The PDK used here is IHP SG13G2 with a modified .lib file: the timing, capacitance and power values were changed, while the .lef, .gds and wire RC files are unchanged. All results below are for the modified .lib, and differ from what the original PDK gives.

$ cat src/rtl/serial_subtractor.sv
// Bit-serial subtractor: D = A - B (mod 2^WIDTH) plus final borrow, one bit per clock, LSB first.
// Define SERIAL_SUB_OVF_EN to add the registered signed-overflow output OVF.
module serial_subtractor #(
    parameter int WIDTH = 8
) (
    input  logic             clk,
    input  logic             rst,
    input  logic             start,
    input  logic [WIDTH-1:0] A,
    input  logic [WIDTH-1:0] B,
    output logic             busy,
    output logic             done,
    output logic [WIDTH-1:0] D,
    output logic             Bout,
`ifdef SERIAL_SUB_OVF_EN
    output logic             OVF,
`endif
    output logic [1:0]       state_dbg
);

    localparam int CW = ($clog2(WIDTH + 1) < 1) ? 1 : $clog2(WIDTH + 1);
    localparam logic [CW-1:0] LAST = CW'(WIDTH - 1);

    typedef enum logic [1:0] {
        IDLE  = 2'd0,
        SHIFT = 2'd1,
        DONE  = 2'd2
    } state_t;

    state_t          state;
    logic [WIDTH-1:0] a_sr;
    logic [WIDTH-1:0] b_sr;
    logic [WIDTH-1:0] res;
    logic             br;
    logic [CW-1:0]    cnt;
`ifdef SERIAL_SUB_OVF_EN
    logic             a_msb;
    logic             b_msb;
`endif

    logic             d_bit;
    logic             br_next;
    logic [WIDTH:0]   res_wide;
    logic [WIDTH-1:0] res_next;

    // Full-subtractor cell on the current LSBs; the new bit enters the result at the MSB.
    always_comb begin
        d_bit    = a_sr[0] ^ b_sr[0] ^ br;
        br_next  = (~a_sr[0] & b_sr[0]) | (~(a_sr[0] ^ b_sr[0]) & br);
        res_wide = {d_bit, res};
        res_next = res_wide[WIDTH:1];
    end

    assign state_dbg = state;

    always_ff @(posedge clk) begin
        if (rst) begin
            state <= IDLE;
            busy  <= 1'b0;
            done  <= 1'b0;
            D     <= '0;
            Bout  <= 1'b0;
            a_sr  <= '0;
            b_sr  <= '0;
            res   <= '0;
            br    <= 1'b0;
            cnt   <= '0;
`ifdef SERIAL_SUB_OVF_EN
            OVF   <= 1'b0;
            a_msb <= 1'b0;
            b_msb <= 1'b0;
`endif
        end else begin
            done <= 1'b0;
            case (state)
                IDLE, DONE: begin
                    busy <= 1'b0;
                    if (start) begin
                        a_sr  <= A;
                        b_sr  <= B;
                        res   <= '0;
                        br    <= 1'b0;
                        cnt   <= '0;
`ifdef SERIAL_SUB_OVF_EN
                        a_msb <= A[WIDTH-1];
                        b_msb <= B[WIDTH-1];
`endif
                        busy  <= 1'b1;
                        state <= SHIFT;
                    end else begin
                        state <= IDLE;
                    end
                end
                SHIFT: begin
                    a_sr <= a_sr >> 1;
                    b_sr <= b_sr >> 1;
                    res  <= res_next;
                    br   <= br_next;
                    cnt  <= cnt + CW'(1);
                    if (cnt == LAST) begin
                        // Final bit: publish the result on the same edge it completes.
                        busy  <= 1'b0;
                        done  <= 1'b1;
                        D     <= res_next;
                        Bout  <= br_next;
`ifdef SERIAL_SUB_OVF_EN
                        OVF   <= (a_msb ^ b_msb) & (a_msb ^ d_bit);
`endif
                        state <= DONE;
                    end
                end
                default: begin
                    busy  <= 1'b0;
                    state <= IDLE;
                end
            endcase
        end
    end

endmodule

$ cat config.mk
export PLATFORM = ihp-sg13g2
export DESIGN_NAME = serial_subtractor
export DESIGN_NICKNAME = d
export VERILOG_FILES = /design/src/rtl/serial_subtractor.sv
export SDC_FILE = /design/constraint.sdc
export NUM_CORES = 1
export LEC_CHECK = 0
export ABC_CLOCK_PERIOD_IN_PS = 800
export BUFFER_PORTS_ARGS = -buffer_cell sg13g2_buf_2
export CORE_ASPECT_RATIO = 0.8
export CORE_MARGIN = 24
export CORE_UTILIZATION = 45
export DETAILED_ROUTE_END_ITERATION = 6
export LIB_FILES = /design/modified/sg13g2_stdcell_typ_1p20V_25C.lib
export PLACE_DENSITY = 0.7
export REMOVE_ABC_BUFFERS = 1
export SLEW_MARGIN = 40
export SYNTH_ARGS = -nofsm -noshare
export SYNTH_HDL_FRONTEND = slang
export SYNTH_SLANG_ARGS = --single-unit
$ cat constraint.sdc
create_clock -name clk -period 0.8 [get_ports clk]
set_input_delay 0.08 -clock clk [delete_from_list [all_inputs] [get_ports clk]]
set_output_delay 0.08 -clock clk [all_outputs]
set_load 0.005 [all_outputs]
$ cat ihp-sg13g2_excerpts/config.mk
# From ihp-sg13g2/config.mk (excerpt)
# A value set with ?= is a default, which the design's own settings replace.
export DONT_USE_CELLS += \
sg13g2_lgcp_1 \
sg13g2_sighold \
sg13g2_slgcp_1 \
sg13g2_dfrbp_2
export MIN_ROUTING_LAYER    ?= Metal2
export MAX_ROUTING_LAYER    ?= Metal5
$ cat ihp-sg13g2_excerpts/tech.lef
# From ihp-sg13g2/lef/sg13g2_tech.lef (excerpt)
LAYER Metal1
  TYPE ROUTING ;
  DIRECTION HORIZONTAL ;
  PITCH 0.42 ;
  WIDTH 0.16 ;
END Metal1
LAYER Metal2
  TYPE ROUTING ;
  DIRECTION VERTICAL ;
  PITCH 0.48 ;
  WIDTH 0.20 ;
END Metal2
LAYER Metal3
  TYPE ROUTING ;
  DIRECTION HORIZONTAL ;
  PITCH 0.42 ;
  WIDTH 0.20 ;
END Metal3
LAYER Metal4
  TYPE ROUTING ;
  DIRECTION VERTICAL ;
  PITCH 0.48 ;
  WIDTH 0.20 ;
END Metal4
LAYER Metal5
  TYPE ROUTING ;
  DIRECTION HORIZONTAL ;
  PITCH 0.42 ;
  WIDTH 0.20 ;
END Metal5
# From ihp-sg13g2/lef/sg13g2_stdcell.lef (excerpt)
SITE CoreSite
  CLASS CORE ;
  SIZE 0.48 BY 3.78 ;
END CoreSite
$ cat ihp-sg13g2_excerpts/setRC.tcl
# From ihp-sg13g2/setRC.tcl (excerpt)
# Resistance in kohm and capacitance in pF, per um of wire. Final timing uses extracted values instead.
set_layer_rc -layer Metal2 -resistance 2.53519E-03 -capacitance 1.69121E-04
set_layer_rc -layer Metal3 -resistance 1.54329E-03 -capacitance 1.82832E-04
set_layer_rc -layer Metal4 -resistance 6.31424E-04 -capacitance 1.66454E-04
set_layer_rc -layer Metal5 -resistance 6.84051E-04 -capacitance 8.57431E-05
set_wire_rc -signal -resistance 2.07259E-03 -capacitance 1.73072E-04
set_wire_rc -clock -resistance 2.48603E-03 -capacitance 1.44812E-04
$ cat ihp-sg13g2_excerpts/modified/cells.lib
/* modified .lib (not the original values) */
/* An excerpt, not the whole library; the values are the modified ones that the flow read. It holds,
   for a selection of cell families, the type with the most total area after synthesis (run 1). Some
   cells of the worst setup path after synthesis (run 1) are included. Delay tables are given for
   some arcs of that path, cut to the rows and columns near its slews and loads. The other tables
   are samples, cut to their first index points. Other cells, attributes and tables are omitted. */
/* /design/modified/sg13g2_stdcell_typ_1p20V_25C.lib (modified) */
library (sg13g2_stdcell_typ_1p20V_25C) {
  delay_model : table_lookup;
  capacitive_load_unit (1,pf);
  leakage_power_unit : "1pW";
  time_unit : "1ns";
  voltage_unit : "1V";
  nom_voltage : 1.2;
  power_lut_template (POWER_7x7ds1) {
    variable_1 : input_transition_time;
    variable_2 : total_output_net_capacitance;
  }
  lu_table_template (TIMING_DELAY_7x7ds1) {
    variable_1 : input_net_transition;
    variable_2 : total_output_net_capacitance;
  }
  power_lut_template (passive_POWER_7x1ds1) {
    variable_1 : input_transition_time;
  }
  cell (sg13g2_a21oi_2) {
    area : 14.5152;
    cell_leakage_power : 112.184;
    pin (Y) {
      direction : "output";
      function : "!((A1*A2)+B1)";
      max_capacitance : 0.6;
      timing () {
        related_pin : "A1";
        timing_sense : negative_unate;
        timing_type : combinational;
        cell_rise (TIMING_DELAY_7x7ds1) {
          index_1 ("0.0186, 0.0966, 0.174");
          index_2 ("0.001, 0.0468, 0.078");
          values ( \
            "0.0401278, 0.167809, 0.252862", \
            "0.06326, 0.198239, 0.283725", \
            "0.0754252, 0.22374, 0.310301" \
          );
        }
      }
    }
    pin (A1) {
      direction : "input";
      capacitance : 0.005348;
    }
    pin (A2) {
      direction : "input";
      capacitance : 0.00559386;
    }
    pin (B1) {
      direction : "input";
      capacitance : 0.0051889;
    }
  }
  cell (sg13g2_and2_1) {
    area : 9.072;
    cell_leakage_power : 74.3094;
    pin (X) {
      direction : "output";
      function : "(A*B)";
      max_capacitance : 0.3;
      timing () {
        related_pin : "A";
        timing_sense : positive_unate;
        timing_type : combinational;
        cell_rise (TIMING_DELAY_7x7ds1) {
          index_1 ("0.0186, 0.0966, 0.174");
          index_2 ("0.001, 0.0234, 0.039");
          values ( \
            "0.0377896, 0.0769967, 0.101907", \
            "0.0561377, 0.0958996, 0.120767", \
            "0.0681783, 0.108411, 0.133407" \
          );
        }
      }
    }
    pin (A) {
      direction : "input";
      capacitance : 0.0019832;
    }
    pin (B) {
      direction : "input";
      capacitance : 0.00197817;
    }
  }
  cell (sg13g2_buf_1) {
    area : 7.2576;
    cell_leakage_power : 109.214;
    pin (X) {
      direction : "output";
      function : "A";
      max_capacitance : 0.3;
    }
    pin (A) {
      direction : "input";
      capacitance : 0.00183335;
    }
  }
  cell (sg13g2_buf_4) {
    area : 14.5152;
    pin (X) {
      direction : "output";
      function : "A";
      max_capacitance : 1.2;
      timing () {
        related_pin : "A";
        timing_sense : positive_unate;
        timing_type : combinational;
        cell_rise (TIMING_DELAY_7x7ds1) {
          index_1 ("0.0186, 0.0966, 0.174");
          index_2 ("0.001, 0.0936, 0.156");
          values ( \
            "0.0581074, 0.120107, 0.156205", \
            "0.0923008, 0.15527, 0.191181", \
            "0.116497, 0.181494, 0.217266" \
          );
        }
      }
    }
    pin (A) {
      direction : "input";
      capacitance : 0.00299874;
    }
  }
  cell (sg13g2_buf_8) {
    area : 23.5872;
    pin (X) {
      direction : "output";
      function : "A";
      max_capacitance : 2.4;
      timing () {
        related_pin : "A";
        timing_sense : positive_unate;
        timing_type : combinational;
        cell_fall (TIMING_DELAY_7x7ds1) {
          index_1 ("0.0966, 0.174, 0.3294");
          index_2 ("0.001, 0.1872, 0.312");
          values ( \
            "0.0821624, 0.1369, 0.166238", \
            "0.102448, 0.15896, 0.188311", \
            "0.131753, 0.192273, 0.221672" \
          );
        }
      }
    }
    pin (A) {
      direction : "input";
      capacitance : 0.00693828;
    }
  }
  cell (sg13g2_dfrbpq_1) {
    area : 48.9888;
    cell_leakage_power : 342.046;
    pin (Q) {
      direction : "output";
      function : "IQ";
      max_capacitance : 0.3;
      timing () {
        related_pin : "CLK";
        timing_sense : non_unate;
        timing_type : rising_edge;
        cell_rise (TIMING_DELAY_7x7ds1) {
          index_1 ("0.0186, 0.0966");
          index_2 ("0.001, 0.0234");
          values ( \
            "0.0828454, 0.117425", \
            "0.102758, 0.137642" \
          );
        }
      }
    }
    pin (CLK) {
      direction : "input";
      capacitance : 0.00240962;
      internal_power () {
        rise_power (passive_POWER_7x1ds1) {
          index_1 ("0.0186, 0.0966");
          values ( \
            "0.0213203, 0.0205748" \
          );
        }
      }
    }
    pin (D) {
      direction : "input";
      capacitance : 0.00123507;
    }
    pin (RESET_B) {
      direction : "input";
      capacitance : 0.00442539;
    }
    ff (IQ,IQN) {
      clear : "RESET_B'";
      clocked_on : "CLK";
      next_state : "D";
    }
  }
  cell (sg13g2_inv_1) {
    area : 5.4432;
    cell_leakage_power : 63.0032;
    pin (Y) {
      direction : "output";
      function : "!(A)";
      max_capacitance : 0.3;
      timing () {
        related_pin : "A";
        timing_sense : negative_unate;
        timing_type : combinational;
        cell_rise (TIMING_DELAY_7x7ds1) {
          index_1 ("0.0186, 0.0966, 0.174");
          index_2 ("0.001, 0.0234");
          values ( \
            "0.0195365, 0.0806521", \
            "0.0378417, 0.12101", \
            "0.0469863, 0.152978" \
          );
        }
      }
    }
    pin (A) {
      direction : "input";
      capacitance : 0.00212191;
    }
  }
  cell (sg13g2_nand2_1) {
    area : 7.2576;
    cell_leakage_power : 49.5598;
    pin (Y) {
      direction : "output";
      function : "!(A*B)";
      max_capacitance : 0.3;
      timing () {
        related_pin : "A";
        timing_sense : negative_unate;
        timing_type : combinational;
        cell_fall (TIMING_DELAY_7x7ds1) {
          index_1 ("0.0186, 0.0966");
          index_2 ("0.001, 0.0234, 0.039");
          values ( \
            "0.0277374, 0.114211, 0.172852", \
            "0.0486967, 0.152351, 0.211763" \
          );
        }
      }
      internal_power () {
        related_pin : "B";
        rise_power (POWER_7x7ds1) {
          index_1 ("0.0186, 0.0966, 0.174");
          index_2 ("0.001, 0.0234, 0.039");
          values ( \
            "0.00201406, 0.00216639, 0.00214091", \
            "0.00185655, 0.00202584, 0.0020312", \
            "0.00197667, 0.00196217, 0.00200048" \
          );
        }
      }
    }
    pin (A) {
      direction : "input";
      capacitance : 0.00294365;
    }
    pin (B) {
      direction : "input";
      capacitance : 0.00303768;
    }
  }
  cell (sg13g2_nor2_1) {
    area : 7.2576;
    cell_leakage_power : 64.6803;
    pin (Y) {
      direction : "output";
      function : "!(A+B)";
      max_capacitance : 0.3;
      timing () {
        related_pin : "B";
        timing_sense : negative_unate;
        timing_type : combinational;
        cell_rise (TIMING_DELAY_7x7ds1) {
          index_1 ("0.0186, 0.0966");
          index_2 ("0.001, 0.0234");
          values ( \
            "0.0216207, 0.102409", \
            "0.0355742, 0.123945" \
          );
        }
      }
      internal_power () {
        related_pin : "B";
        rise_power (POWER_7x7ds1) {
          index_1 ("0.0186, 0.0966, 0.174");
          index_2 ("0.001, 0.0234");
          values ( \
            "0.00276967, 0.00328771", \
            "0.00266624, 0.00297364", \
            "0.0028573, 0.00294622" \
          );
        }
      }
    }
    pin (A) {
      direction : "input";
      capacitance : 0.00331434;
    }
    pin (B) {
      direction : "input";
      capacitance : 0.00318178;
    }
  }
  cell (sg13g2_nor4_1) {
    area : 10.8864;
    pin (Y) {
      direction : "output";
      function : "!(A+B+C+D)";
      max_capacitance : 0.3;
      timing () {
        related_pin : "D";
        timing_sense : negative_unate;
        timing_type : combinational;
        cell_fall (TIMING_DELAY_7x7ds1) {
          index_1 ("0.0186, 0.0966, 0.174");
          index_2 ("0.001, 0.0234");
          values ( \
            "0.0155265, 0.0468077", \
            "0.0311971, 0.0753551", \
            "0.0394946, 0.0968515" \
          );
        }
      }
    }
    pin (A) {
      direction : "input";
      capacitance : 0.00325556;
    }
    pin (B) {
      direction : "input";
      capacitance : 0.00327327;
    }
    pin (C) {
      direction : "input";
      capacitance : 0.00323984;
    }
    pin (D) {
      direction : "input";
      capacitance : 0.00308752;
    }
  }
  cell (sg13g2_o21ai_1) {
    area : 9.072;
    cell_leakage_power : 67.1192;
    pin (Y) {
      direction : "output";
      function : "!((A1+A2)*B1)";
      max_capacitance : 0.3;
      timing () {
        related_pin : "A1";
        timing_sense : negative_unate;
        timing_type : combinational;
        cell_rise (TIMING_DELAY_7x7ds1) {
          index_1 ("0.0186, 0.0966");
          index_2 ("0.001, 0.0234");
          values ( \
            "0.0494627, 0.165484", \
            "0.0705577, 0.189464" \
          );
        }
      }
    }
    pin (A1) {
      direction : "input";
      capacitance : 0.00289953;
    }
    pin (A2) {
      direction : "input";
      capacitance : 0.00287292;
    }
    pin (B1) {
      direction : "input";
      capacitance : 0.00276028;
    }
  }
  cell (sg13g2_or3_2) {
    area : 14.5152;
    cell_leakage_power : 92.0079;
    pin (X) {
      direction : "output";
      function : "(A+B+C)";
      max_capacitance : 0.6;
      timing () {
        related_pin : "A";
        timing_sense : positive_unate;
        timing_type : combinational;
        cell_rise (TIMING_DELAY_7x7ds1) {
          index_1 ("0.0186, 0.0966");
          index_2 ("0.001, 0.0468, 0.078");
          values ( \
            "0.04766, 0.0948006, 0.122914", \
            "0.0756768, 0.12327, 0.151302" \
          );
        }
      }
    }
    pin (A) {
      direction : "input";
      capacitance : 0.00235298;
    }
    pin (B) {
      direction : "input";
      capacitance : 0.0022946;
    }
    pin (C) {
      direction : "input";
      capacitance : 0.00218101;
    }
  }
  cell (sg13g2_tiehi) {
    area : 7.2576;
    cell_leakage_power : 27.2911;
    pin (L_HI) {
      direction : "output";
      function : "1";
    }
  }
  cell (sg13g2_xnor2_1) {
    area : 14.5152;
    cell_leakage_power : 124.651;
    pin (Y) {
      direction : "output";
      function : "!(A^B)";
      max_capacitance : 0.3;
      timing () {
        related_pin : "A";
        timing_sense : non_unate;
        timing_type : combinational;
        cell_rise (TIMING_DELAY_7x7ds1) {
          index_1 ("0.0186, 0.0966");
          index_2 ("0.001, 0.0234");
          values ( \
            "0.0331816, 0.113713", \
            "0.0499821, 0.133336" \
          );
        }
      }
    }
    pin (A) {
      direction : "input";
      capacitance : 0.00455365;
    }
    pin (B) {
      direction : "input";
      capacitance : 0.00412153;
    }
  }
}
Results with the modified .lib:
# Use of the excerpt's cells after synthesis (run 1)

Cells by type:

| cell             | number | area of all instances (µm²) |
|---|---|---|
| dfrbpq_1         | 40     | 1959.6 |
| nor2_1           | 56     | 406.4 |
| nor4_1           | 14     | 152.4 |
| nand2_1          | 18     | 130.6 |
| a21oi_2          | 8      | 116.1 |
| buf_1            | 9      | 65.3 |
| o21ai_1          | 4      | 36.3 |
| buf_4            | 2      | 29.0 |
| xnor2_1          | 2      | 29.0 |
| buf_8            | 1      | 23.6 |
| or3_2            | 1      | 14.5 |
| and2_1           | 1      | 9.1 |
| tiehi            | 1      | 7.3 |
| inv_1            | 1      | 5.4 |
| other types (12) | 34     | 342.6 |
| total            | 192    | 3327.3 |

# Worst setup path after synthesis (run 1), arc by arc

No wires, ideal clock.

Kind: flip-flop to flip-flop
Launch clock arrival: 0.0000 ns

Arc by arc:

| cell     | arc    | edges      | input transition (ns) | fanout | load capacitance (pF) | arc delay (ns) |
|---|---|---|---|---|---|---|
| dfrbpq_1 | CLK->Q | rise->rise | 0.0000                | 6      | 0.0208                | 0.1086 |
| nand2b_1 | A_N->Y | rise->rise | 0.0493                | 1      | 0.0031                | 0.0657 |
| buf_4    | A->X   | rise->rise | 0.0244                | 10     | 0.0307                | 0.0805 |
| nand2_1  | A->Y   | rise->fall | 0.0389                | 5      | 0.0192                | 0.1072 |
| buf_8    | A->X   | fall->fall | 0.1099                | 10     | 0.0310                | 0.0945 |
| nor2_1   | B->Y   | fall->rise | 0.0248                | 1      | 0.0032                | 0.0307 |
| nor4_1   | D->Y   | rise->fall | 0.0282                | 1      | 0.0012                | 0.0178 |

Arrival: 0.5050 ns
Required time: 0.7359 ns
Slack: 0.2308 ns

Results with the modified .lib:
==> results of run 1 <==
-- report_power, final --
part / internal (mW) / switching, mW
clock network: 0.564 / 0.372
logic: 0.137 / 0.166
registers: 5.44 / 0.0367
total: 6.14 / 0.574
-- cell type report --
class	instances	area, µm²	share of cell area, %
sequential	40	1960	48.76
timing repair buffer	49	413.7	10.29
inverter	1	5.443	0.1354
clock buffer	9	130.6	3.251
tie	40	290.3	7.223
multi-input combinational	136	1219	30.34
-- layer usage --
metal   vias to the layer above  track usage, %  routed length [µm]
Metal2                      565           10.71                3008
Metal4                        0               0                  31
Metal5                        -               0                   0
Metal3                        6           6.978                2379
Metal1                      807               -                   -
-- final timing paths --
| kind | end | startpoint | slack [ns] |
|---|---|---|---|
| worst max register to register | D[6] | cnt[0] | 0.11 |
| worst max-delay path | D[6] | cnt[0] | 0.11 |
| worst min register to register | b_sr[4] | b_sr[4] | 0.16 |
| worst min-delay path | b_sr[1] | B[1] | 0.03 |
-- cells in the mapped netlist (all sizes together) (3+ instances only) --
master,instances
nor2b,4
o21ai,4
buf,14
dfrbpq,40
nor4,14
a21oi,16
nor2,56
nand2,18
nand3,4
nand2b,3
a22oi,8
-- sequential cells by signal, indices dropped and copies added, names as in the netlist --
register	flops
a_sr	8
state_dbg	2
b_sr	8
cnt	4
Bout	1
res	7
br	1
D	8
done	1
-- critical path: cells and delay by family (launching register included) --
family,cells,cell delay (ns)
flip-flops,1,0.12
AND/OR/NAND/NOR,3,0.36
AO/OA/AOI/OAI,1,0.05
buffers and inverters,1,0.10
-- per-stage QoR --
step	total power [mW]	cells	setup WS (ns)	instance area, µm²
final	6.717	275	0.1102	4019
after detailed placement	5.830	266	0.1143	3888
after floorplan	5.688	217	-0.01552	3475
after global placement	5.824	266	0.1454	3888
after global routing	6.861	275	0.04774	4019
after CTS	6.746	275	0.1148	4019
-- layout by cell type (no fill, tap or decap) --
master,count
a21oi_1,8
a21oi_2,8
a22oi_1,8
and2_1,1
buf_1,17
buf_2,32
buf_4,9
dfrbpq_1,40
inv_1,1
nand2_1,18
nand2b_1,2
nand2b_2,1
nand3_1,4
nand3b_1,1
nand4_1,1
nor2_1,56
nor2b_1,4
nor3_1,1
nor3_2,1
nor4_1,14
o21ai_1,4
or2_2,1
or3_2,1
tiehi,40
xnor2_1,2
-- kinds of logic (layout without fill, tap and decap cells) --
family                    after synthesis  after routing  share of synthesized area (%)
buffers and inverters                  15             59                          4.253
DFF                                    40             40                          58.89
xor gates and xnor gates                2              2                         0.8725
other                                   1             40                         0.2181
AOI/OAI and AO/OA                      28             28                          9.370
and+or+nand+nor                       106            106                          26.39
==> results.yml, run 1 <==
final_layout:
  antenna-diode-count: 0
  drive_above_1_share_pct: 19.27
  fillers: 384
  layout.nets: 296
  final_core_util_pct: 58.29
  syn_to_final_growth_pct: 20.77
synthesis:
  yosys.area.top_type_share_pct: 58.89
  synth_area_leader_cell: "dfrbpq_1"
  syn_avg_cell_area_um2: 17.33
  yosysWarnings: 1
  ys.flop_type: "dfrbpq_1"
  synthTopCellsByArea: "dfrbpq_1 (59%), nor2_1 (12%), nor4_1 (4.6%)"
  synth_area_um2: 3328
  synthDistinctLibCells: 26
  syn_inst: 192
  yosysSeqAreaShare_pct: 58.89
  synth_seq_cells: 40
global_route:
  grt.overflow.total: 0
  antenna_found_initial: 0
  grt_pass1_wl_um: 8676
  grt_pass1_vias: 1494
  grt_use_total_pct: 4.310
  grt_max_degree: 9
critical_path:
  cp.arrival_ns: 0.80
  reg2reg_depth: 5
  start_kind: "flip-flop"
  worstPathMaxFanout: 7
  cpMaxStageDelayCell: "or3_2"
  path_cells: "nand3_1 -> or3_2 -> buf_1 -> nand2_1 -> a21oi_2"
  critical_path_class: "flip-flop to flip-flop"
  setup.worst_path.end_class: "flip-flop"
  required_ns: 0.91
  max_stage_delay_ns: 0.16
timing:
  hold_slack_ns: 0.02815
  finalSetupViolations: 0
  finalSetupTns_ns: 0
  fin_crit_sh_pct: 86.23
  finalCriticalPeriod_ns: 0.6898
  finClkSkew_ns: 0.001897
  rsz0062_at_grt: "false"
  slew_headroom_pct: 92.82
  slew_viol_final: 0
  fmax_ghz: 1.450
  hold_violations: 0
  worstMarginPinSlew_ns: 0.1799
  drv_fanout: 0
placed_design:
  io_buffers: 31
  routabilityCongestion: 0.4616
  hpwl_um: 4277
floorplanning:
  coreArea_um2: 6895
  start_util_pct: 48.26
  tapCellCount: 0
  die_h_um: 124.9
  die_w_um: 144.1
  num_rows: 19
  io_pins: 32
  die_area_um2: 18010
clocking:
  clk_latency_ns: 0.17
  cts_setup_buffers: 0
  ctsResizeCount: 0
  clock_path_buffers: 2
  cts_buffers: 9
  cts_tree: "done"
  root_buffer: "buf_4"
  htreeDepth: 3
  ctsHoldBuffers: 0
  path_clk_slew_ns: 0.03
  cts.sinks: 40
route:
  firstDrtPassIters: 4
  drt_iter0_drc: 65
  wl_per_cell_um: 19.71
  viasPerCell: 5.011
  drt-total-wl_um: 5419
  drc: 0
  final_antenna_net_count: 0
  vias: 1378
power_and_ir_drop:
  peakVddDrop_uv: 8699
  cellPowerDensity_nw_per_um2: 1671
  p_leak_nw: 103.5
min_path:
  hold_path.class: "input port to flip-flop"
  min_path_cells: 3
job:
  maxCapViolCount: 0
outcome:
  outcome: "completed"
No activity file was read; power rests on OpenSTA's default activity.
==> run 2: changes to the inputs <==
--- a/config.mk
+++ b/config.mk
@@ -12,8 +12,9 @@
 export CORE_UTILIZATION = 45
 export DETAILED_ROUTE_END_ITERATION = 6
 export LIB_FILES = /design/modified/sg13g2_stdcell_typ_1p20V_25C.lib
-export PLACE_DENSITY = 0.7
+export PLACE_DENSITY = 0.72
 export REMOVE_ABC_BUFFERS = 1
+export SETUP_SLACK_MARGIN = 0.2
 export SLEW_MARGIN = 40
 export SYNTH_ARGS = -nofsm -noshare
 export SYNTH_HDL_FRONTEND = slang
Results with the modified .lib:
==> results.yml, run 2 (synthesized netlist as in run 1, its figures left out) <==
route:
  metal4_length_um: 172
  drc: 0
  drt-total-wl_um: 5929
  firstDrtPassIters: 4
  vias: 1525
  viasPerCell: 5.117
  final_antenna_net_count: 0
  drt_iter0_drc: 99
  wl_per_cell_um: 19.90
  wl_metal3_um: 2556
  metal2Wirelength_um: 3200
floorplanning:
  coreArea_um2: 6895
  tapCellCount: 0
  die_area_um2: 18010
  die_w_um: 144.1
  io_pins: 32
  start_util_pct: 48.26
  die_h_um: 124.9
  num_rows: 19
timing:
  fin_crit_sh_pct: 79.40
  worstMarginPinSlew_ns: 0.1469
  drv_fanout: 0
  slew_viol_final: 0
  rsz0062_at_grt: "true"
  finalSetupViolations: 0
  finClkSkew_ns: 0.002888
  hold_violations: 0
  finalCriticalPeriod_ns: 0.6352
  fmax_ghz: 1.574
  slew_headroom_pct: 94.14
clocking:
  cts.sinks: 40
  root_buffer: "buf_4"
  htreeDepth: 3
  clk_latency_ns: 0.17
  ctsHoldBuffers: 0
  cts_buffers: 9
  path_clk_slew_ns: 0.03
  clock_path_buffers: 2
  cts_tree: "done"
final_layout:
  final_core_util_pct: 63.29
  ff_latch_area_um2: 1967
  syn_to_final_growth_pct: 31.13
  final_cell_mix: "nor2_1 (55), tiehi (40), buf_2 (39)"
  multiInputGateArea_um2: 1272
  reg_top3: "D x8, a_sr x8, b_sr x8"
  drive_above_1_share_pct: 27.85
  layout.nets: 319
  post-route-cell-area_um2: 4364
  final_common_cell: "nor2_1"
  fillers: 357
  antenna-diode-count: 0
critical_path:
  max_stage_delay_ns: 0.11
  required_ns: 0.90
  setup.worst_path.end_class: "flip-flop"
  critical_path_class: "flip-flop to flip-flop"
  cpMaxStageDelayCell: "nand3_1"
  critPathLaunch: "cnt[1]"
  path_cells: "nand3_1 -> buf_1 -> buf_1 -> buf_2 -> or2_2 -> nand3_1 -> a21oi_1"
  worstPathMaxFanout: 3
  start_kind: "flip-flop"
  cp.arrival_ns: 0.74
  reg2reg_from: "cnt[1]"
min_path:
  hold_path.class: "input port to flip-flop"
  holdCritStartpoint: "A[3]"
placed_design:
  hpwl_um: 4395
  io_buffers: 31
  post_dp_cell_area_um2: 3905
  routabilityCongestion: 0.4630
job:
  maxCapViolCount: 0
global_route:
  grt_max_degree: 9
  grt_pass1_vias: 1620
  antenna_found_initial: 0
  grt_pass1_wl_um: 9446
  grt.overflow.total: 0
  grt_use_total_pct: 4.588
power_and_ir_drop:
  cellPowerDensity_nw_per_um2: 1558
  p_leak_nw: 99.97
  peakVddDrop_uv: 9616
outcome:
  outcome: "completed"
## run 2: cell count changes in the layout (fill, tap and decap cells not counted), moves of 4 or more
cell	change
buf_8	+6
dfrbpq_1	-4
dfrbpq_2	+4
nand2_2	+8
buf_1	+9
buf_2	+7
nand2_1	-8
## run 2: cell type report
| cell class | instances | area share, % |
|---|---|---|
| sequential | 40 | 45.07 |
| multi-input combinational | 136 | 29.15 |
| timing repair buffer | 72 | 16.01 |
| tie | 40 | 6.653 |
| clock buffer | 9 | 2.994 |
| inverter | 1 | 0.1247 |
## run 2: power by group
part	internal, mW	total, mW	switching [mW]
Sequential	5.45	5.48	0.0368
Clock	0.564	0.933	0.369
Combinational	0.198	0.382	0.184
Total	6.21	6.80	0.589
## run 2: final timing paths
| check | end | slack, ns | cells after the start |
|---|---|---|---|
| setup / recovery | cnt[3] | 0.16 | 7 |
| hold / removal | a_sr[3] | 0.03 | 3 |
| setup reg to reg | cnt[3] | 0.16 | 7 |
| hold reg to reg | a_sr[1] | 0.16 | 2 |
## run 2: stage by stage
stage | setup WS (ns) | cells | power (mW) | TNS, ns | hold slack, ns
finish | 0.1648 | 298 | 6.799 | 0 | 0.03367
global route | 0.08820 | 298 | 6.944 | 0 | 0.01739
global placement | 0.1432 | 268 | 5.827 | 0 | 0.1598
detailed placement | 0.1144 | 268 | 5.834 | 0 | 0.1609
CTS | 0.1834 | 291 | 6.781 | 0 | 0.02503
floorplan | -0.01552 | 217 | 5.688 | -0.2173 | 0.1085
## run 2: worst max-delay path: cells and delay by family, from the launching register on
family | cells | cell delay (ns)
AOI/OAI and AO/OA | 1 | 0.05
buffers and inverters | 3 | 0.19
DFF | 1 | 0.10
and+or+nand+nor | 3 | 0.23
## run 2: layer usage
metal	vias to the layer above	track usage, %	share of wire [%]
Metal1	851	-	-
Metal2	638	10.96	54
Metal3	36	7.761	43
Metal4	0	0	2.9
Metal5	-	0	0
## run 2: repair_timing
action                     CTS  global route
resized for setup           14            26
pin swaps                    4            21
setup buffers               14             7
setup endpoints to repair   29            31
==> run 3: changes to the inputs <==
--- a/config.mk
+++ b/config.mk
@@ -12,7 +12,7 @@
 export CORE_UTILIZATION = 45
 export DETAILED_ROUTE_END_ITERATION = 6
 export LIB_FILES = /design/modified/sg13g2_stdcell_typ_1p20V_25C.lib
-export PLACE_DENSITY = 0.72
+export PLACE_DENSITY = 0.69
 export REMOVE_ABC_BUFFERS = 1
 export SETUP_SLACK_MARGIN = 0.2
 export SLEW_MARGIN = 40
Results with the modified .lib:
==> results.yml, run 3 (synthesized netlist as in run 1, its figures left out) <==
timing:
  slew_headroom_pct: 92.36
  finalSetupViolations: 0
  rsz0062_at_grt: "true"
  finClkSkew_ns: 0.003635
  finalCriticalPeriod_ns: 0.5907
  worstMarginPinSlew_ns: 0.1917
  slew_viol_final: 0
  hold_violations: 0
  drv_fanout: 0
  fmax_ghz: 1.693
  fin_crit_sh_pct: 73.84
  worst_slack_ns: 0.2093
floorplanning:
  die_h_um: 124.9
  io_pins: 32
  num_rows: 19
  start_util_pct: 48.26
  coreArea_um2: 6895
  die_w_um: 144.1
  tapCellCount: 0
  die_area_um2: 18010
min_path:
  min_to: "a_sr[3]"
  holdCritStartpoint: "A[3]"
  min_path_cells: 3
  hold_path.class: "input port to flip-flop"
clocking:
  htreeDepth: 3
  cts_tree: "done"
  cts_buffers: 9
  cts.sinks: 40
  root_buffer: "buf_4"
  clock_path_buffers: 2
  ctsHoldBuffers: 0
  path_clk_slew_ns: 0.03
  clk_latency_ns: 0.18
power_and_ir_drop:
  cellPowerDensity_nw_per_um2: 1559
  total_power_mw: 6.834
  p_leak_nw: 98.06
  peakVddDrop_uv: 16700
global_route:
  grt.overflow.total: 0
  grt_pass1_vias: 1532
  grt_max_degree: 9
  antenna_found_initial: 0
  grt_use_total_pct: 4.495
  grt_pass1_wl_um: 8956
placed_design:
  hpwl_um: 4385
  pre_cts_ws_ns: 0.1216
  io_buffers: 31
  routabilityCongestion: 0.4615
  post_dp_cell_area_um2: 3894
critical_path:
  cp.arrival_ns: 0.70
  worstPathMaxFanout: 6
  reg2reg_slack_ns: 0.21
  start_kind: "flip-flop"
  r2r-end: "D[3]"
  critical_path_class: "flip-flop to flip-flop"
  reg2reg_from: "cnt[2]"
  required_ns: 0.91
  setup.worst_path.end_class: "flip-flop"
  reg2reg_depth: 6
final_layout:
  post-route-cell-area_um2: 4384
  layout.nets: 311
  drive_above_1_share_pct: 32.41
  final_cell_mix: "nor2_1 (54), tiehi (40), buf_2 (39)"
  fillers: 371
  antenna-diode-count: 0
  final_core_util_pct: 63.58
  reg_top3: "D x8, a_sr x8, b_sr x8"
  syn_to_final_growth_pct: 31.73
  final_common_cell: "nor2_1"
route:
  drt-total-wl_um: 6008
  wl_per_cell_um: 20.72
  drc: 0
  drt_iter0_drc: 51
  metal4_length_um: 90
  wl_metal3_um: 2476
  firstDrtPassIters: 4
  metal2Wirelength_um: 3425
  final_antenna_net_count: 0
  viasPerCell: 5.172
  vias: 1500
job:
  maxCapViolCount: 0
outcome:
  outcome: "completed"
-- run 3: cell types whose count changed in the layout (fill, tap and decap cells not counted), moves of 2 or more --
cell / previous run / this run
buf_1: 26 / 17
buf_4: 10 / 12
nor4_1: 13 / 7
nor4_2: 1 / 7
-- run 3: worst max-delay path, cell delays in order (launching register included) --
cell and delay, ns:
dfrbpq_2 0.10, nand3_1 0.08, buf_1 0.06, or3_2 0.12
buf_4 0.07, nand2_1 0.04, a21oi_2 0.05
-- run 3: repair_timing --
action,in CTS,in global routing
endpoints found under the setup margin,31,30
setup buffers,7,8
pin swaps,3,9
resized for setup,16,30
-- run 3: worst max-delay path by stage --
stage                       startpoint      end  cells past startpoint
after floorplan           state_dbg[0]  a_sr[0]                      4
after global placement    state_dbg[0]  b_sr[4]                      5
after detailed placement  state_dbg[0]  b_sr[3]                      5
after CTS                 state_dbg[1]  b_sr[3]                      6
after global routing            cnt[2]     D[7]                      6
final                           cnt[2]     D[3]                      6
-- run 3: final cells by class --
cell class	instances	area [µm²]	share of cell area, %
flip-flops and latches	40	1969	44.91
inverters	1	5.443	0.1242
repair buffers	64	638.7	14.57
tie cells	40	290.3	6.623
multi-input cells	136	1350	30.79
clock buffers	9	130.6	2.980
-- run 3: power breakdown --
group          total [mW]  switching, mW  internal, mW
clock               0.954          0.389         0.564
sequential           5.49         0.0385          5.45
combinational       0.394          0.197         0.198
-- run 3: stage by stage --
stage                     hold WS [ns]  TNS [ns]  std cells
after floorplan                 0.1085   -0.2173        217
after global placement          0.1597         0        266
after detailed placement        0.1607         0        266
after CTS                      0.01864         0        282
after global routing           0.01286         0        290
final                          0.02519         0        290
-- run 3: per-layer routing --
| layer | up-vias | GRT usage, % | share of wire, % |
|---|---|---|---|
| Metal5 | - | 0 | 0.27 |
| Metal4 | 2 | 0 | 1.5 |
| Metal1 | 837 | - | - |
| Metal2 | 643 | 10.91 | 57 |
| Metal3 | 18 | 7.475 | 41 |
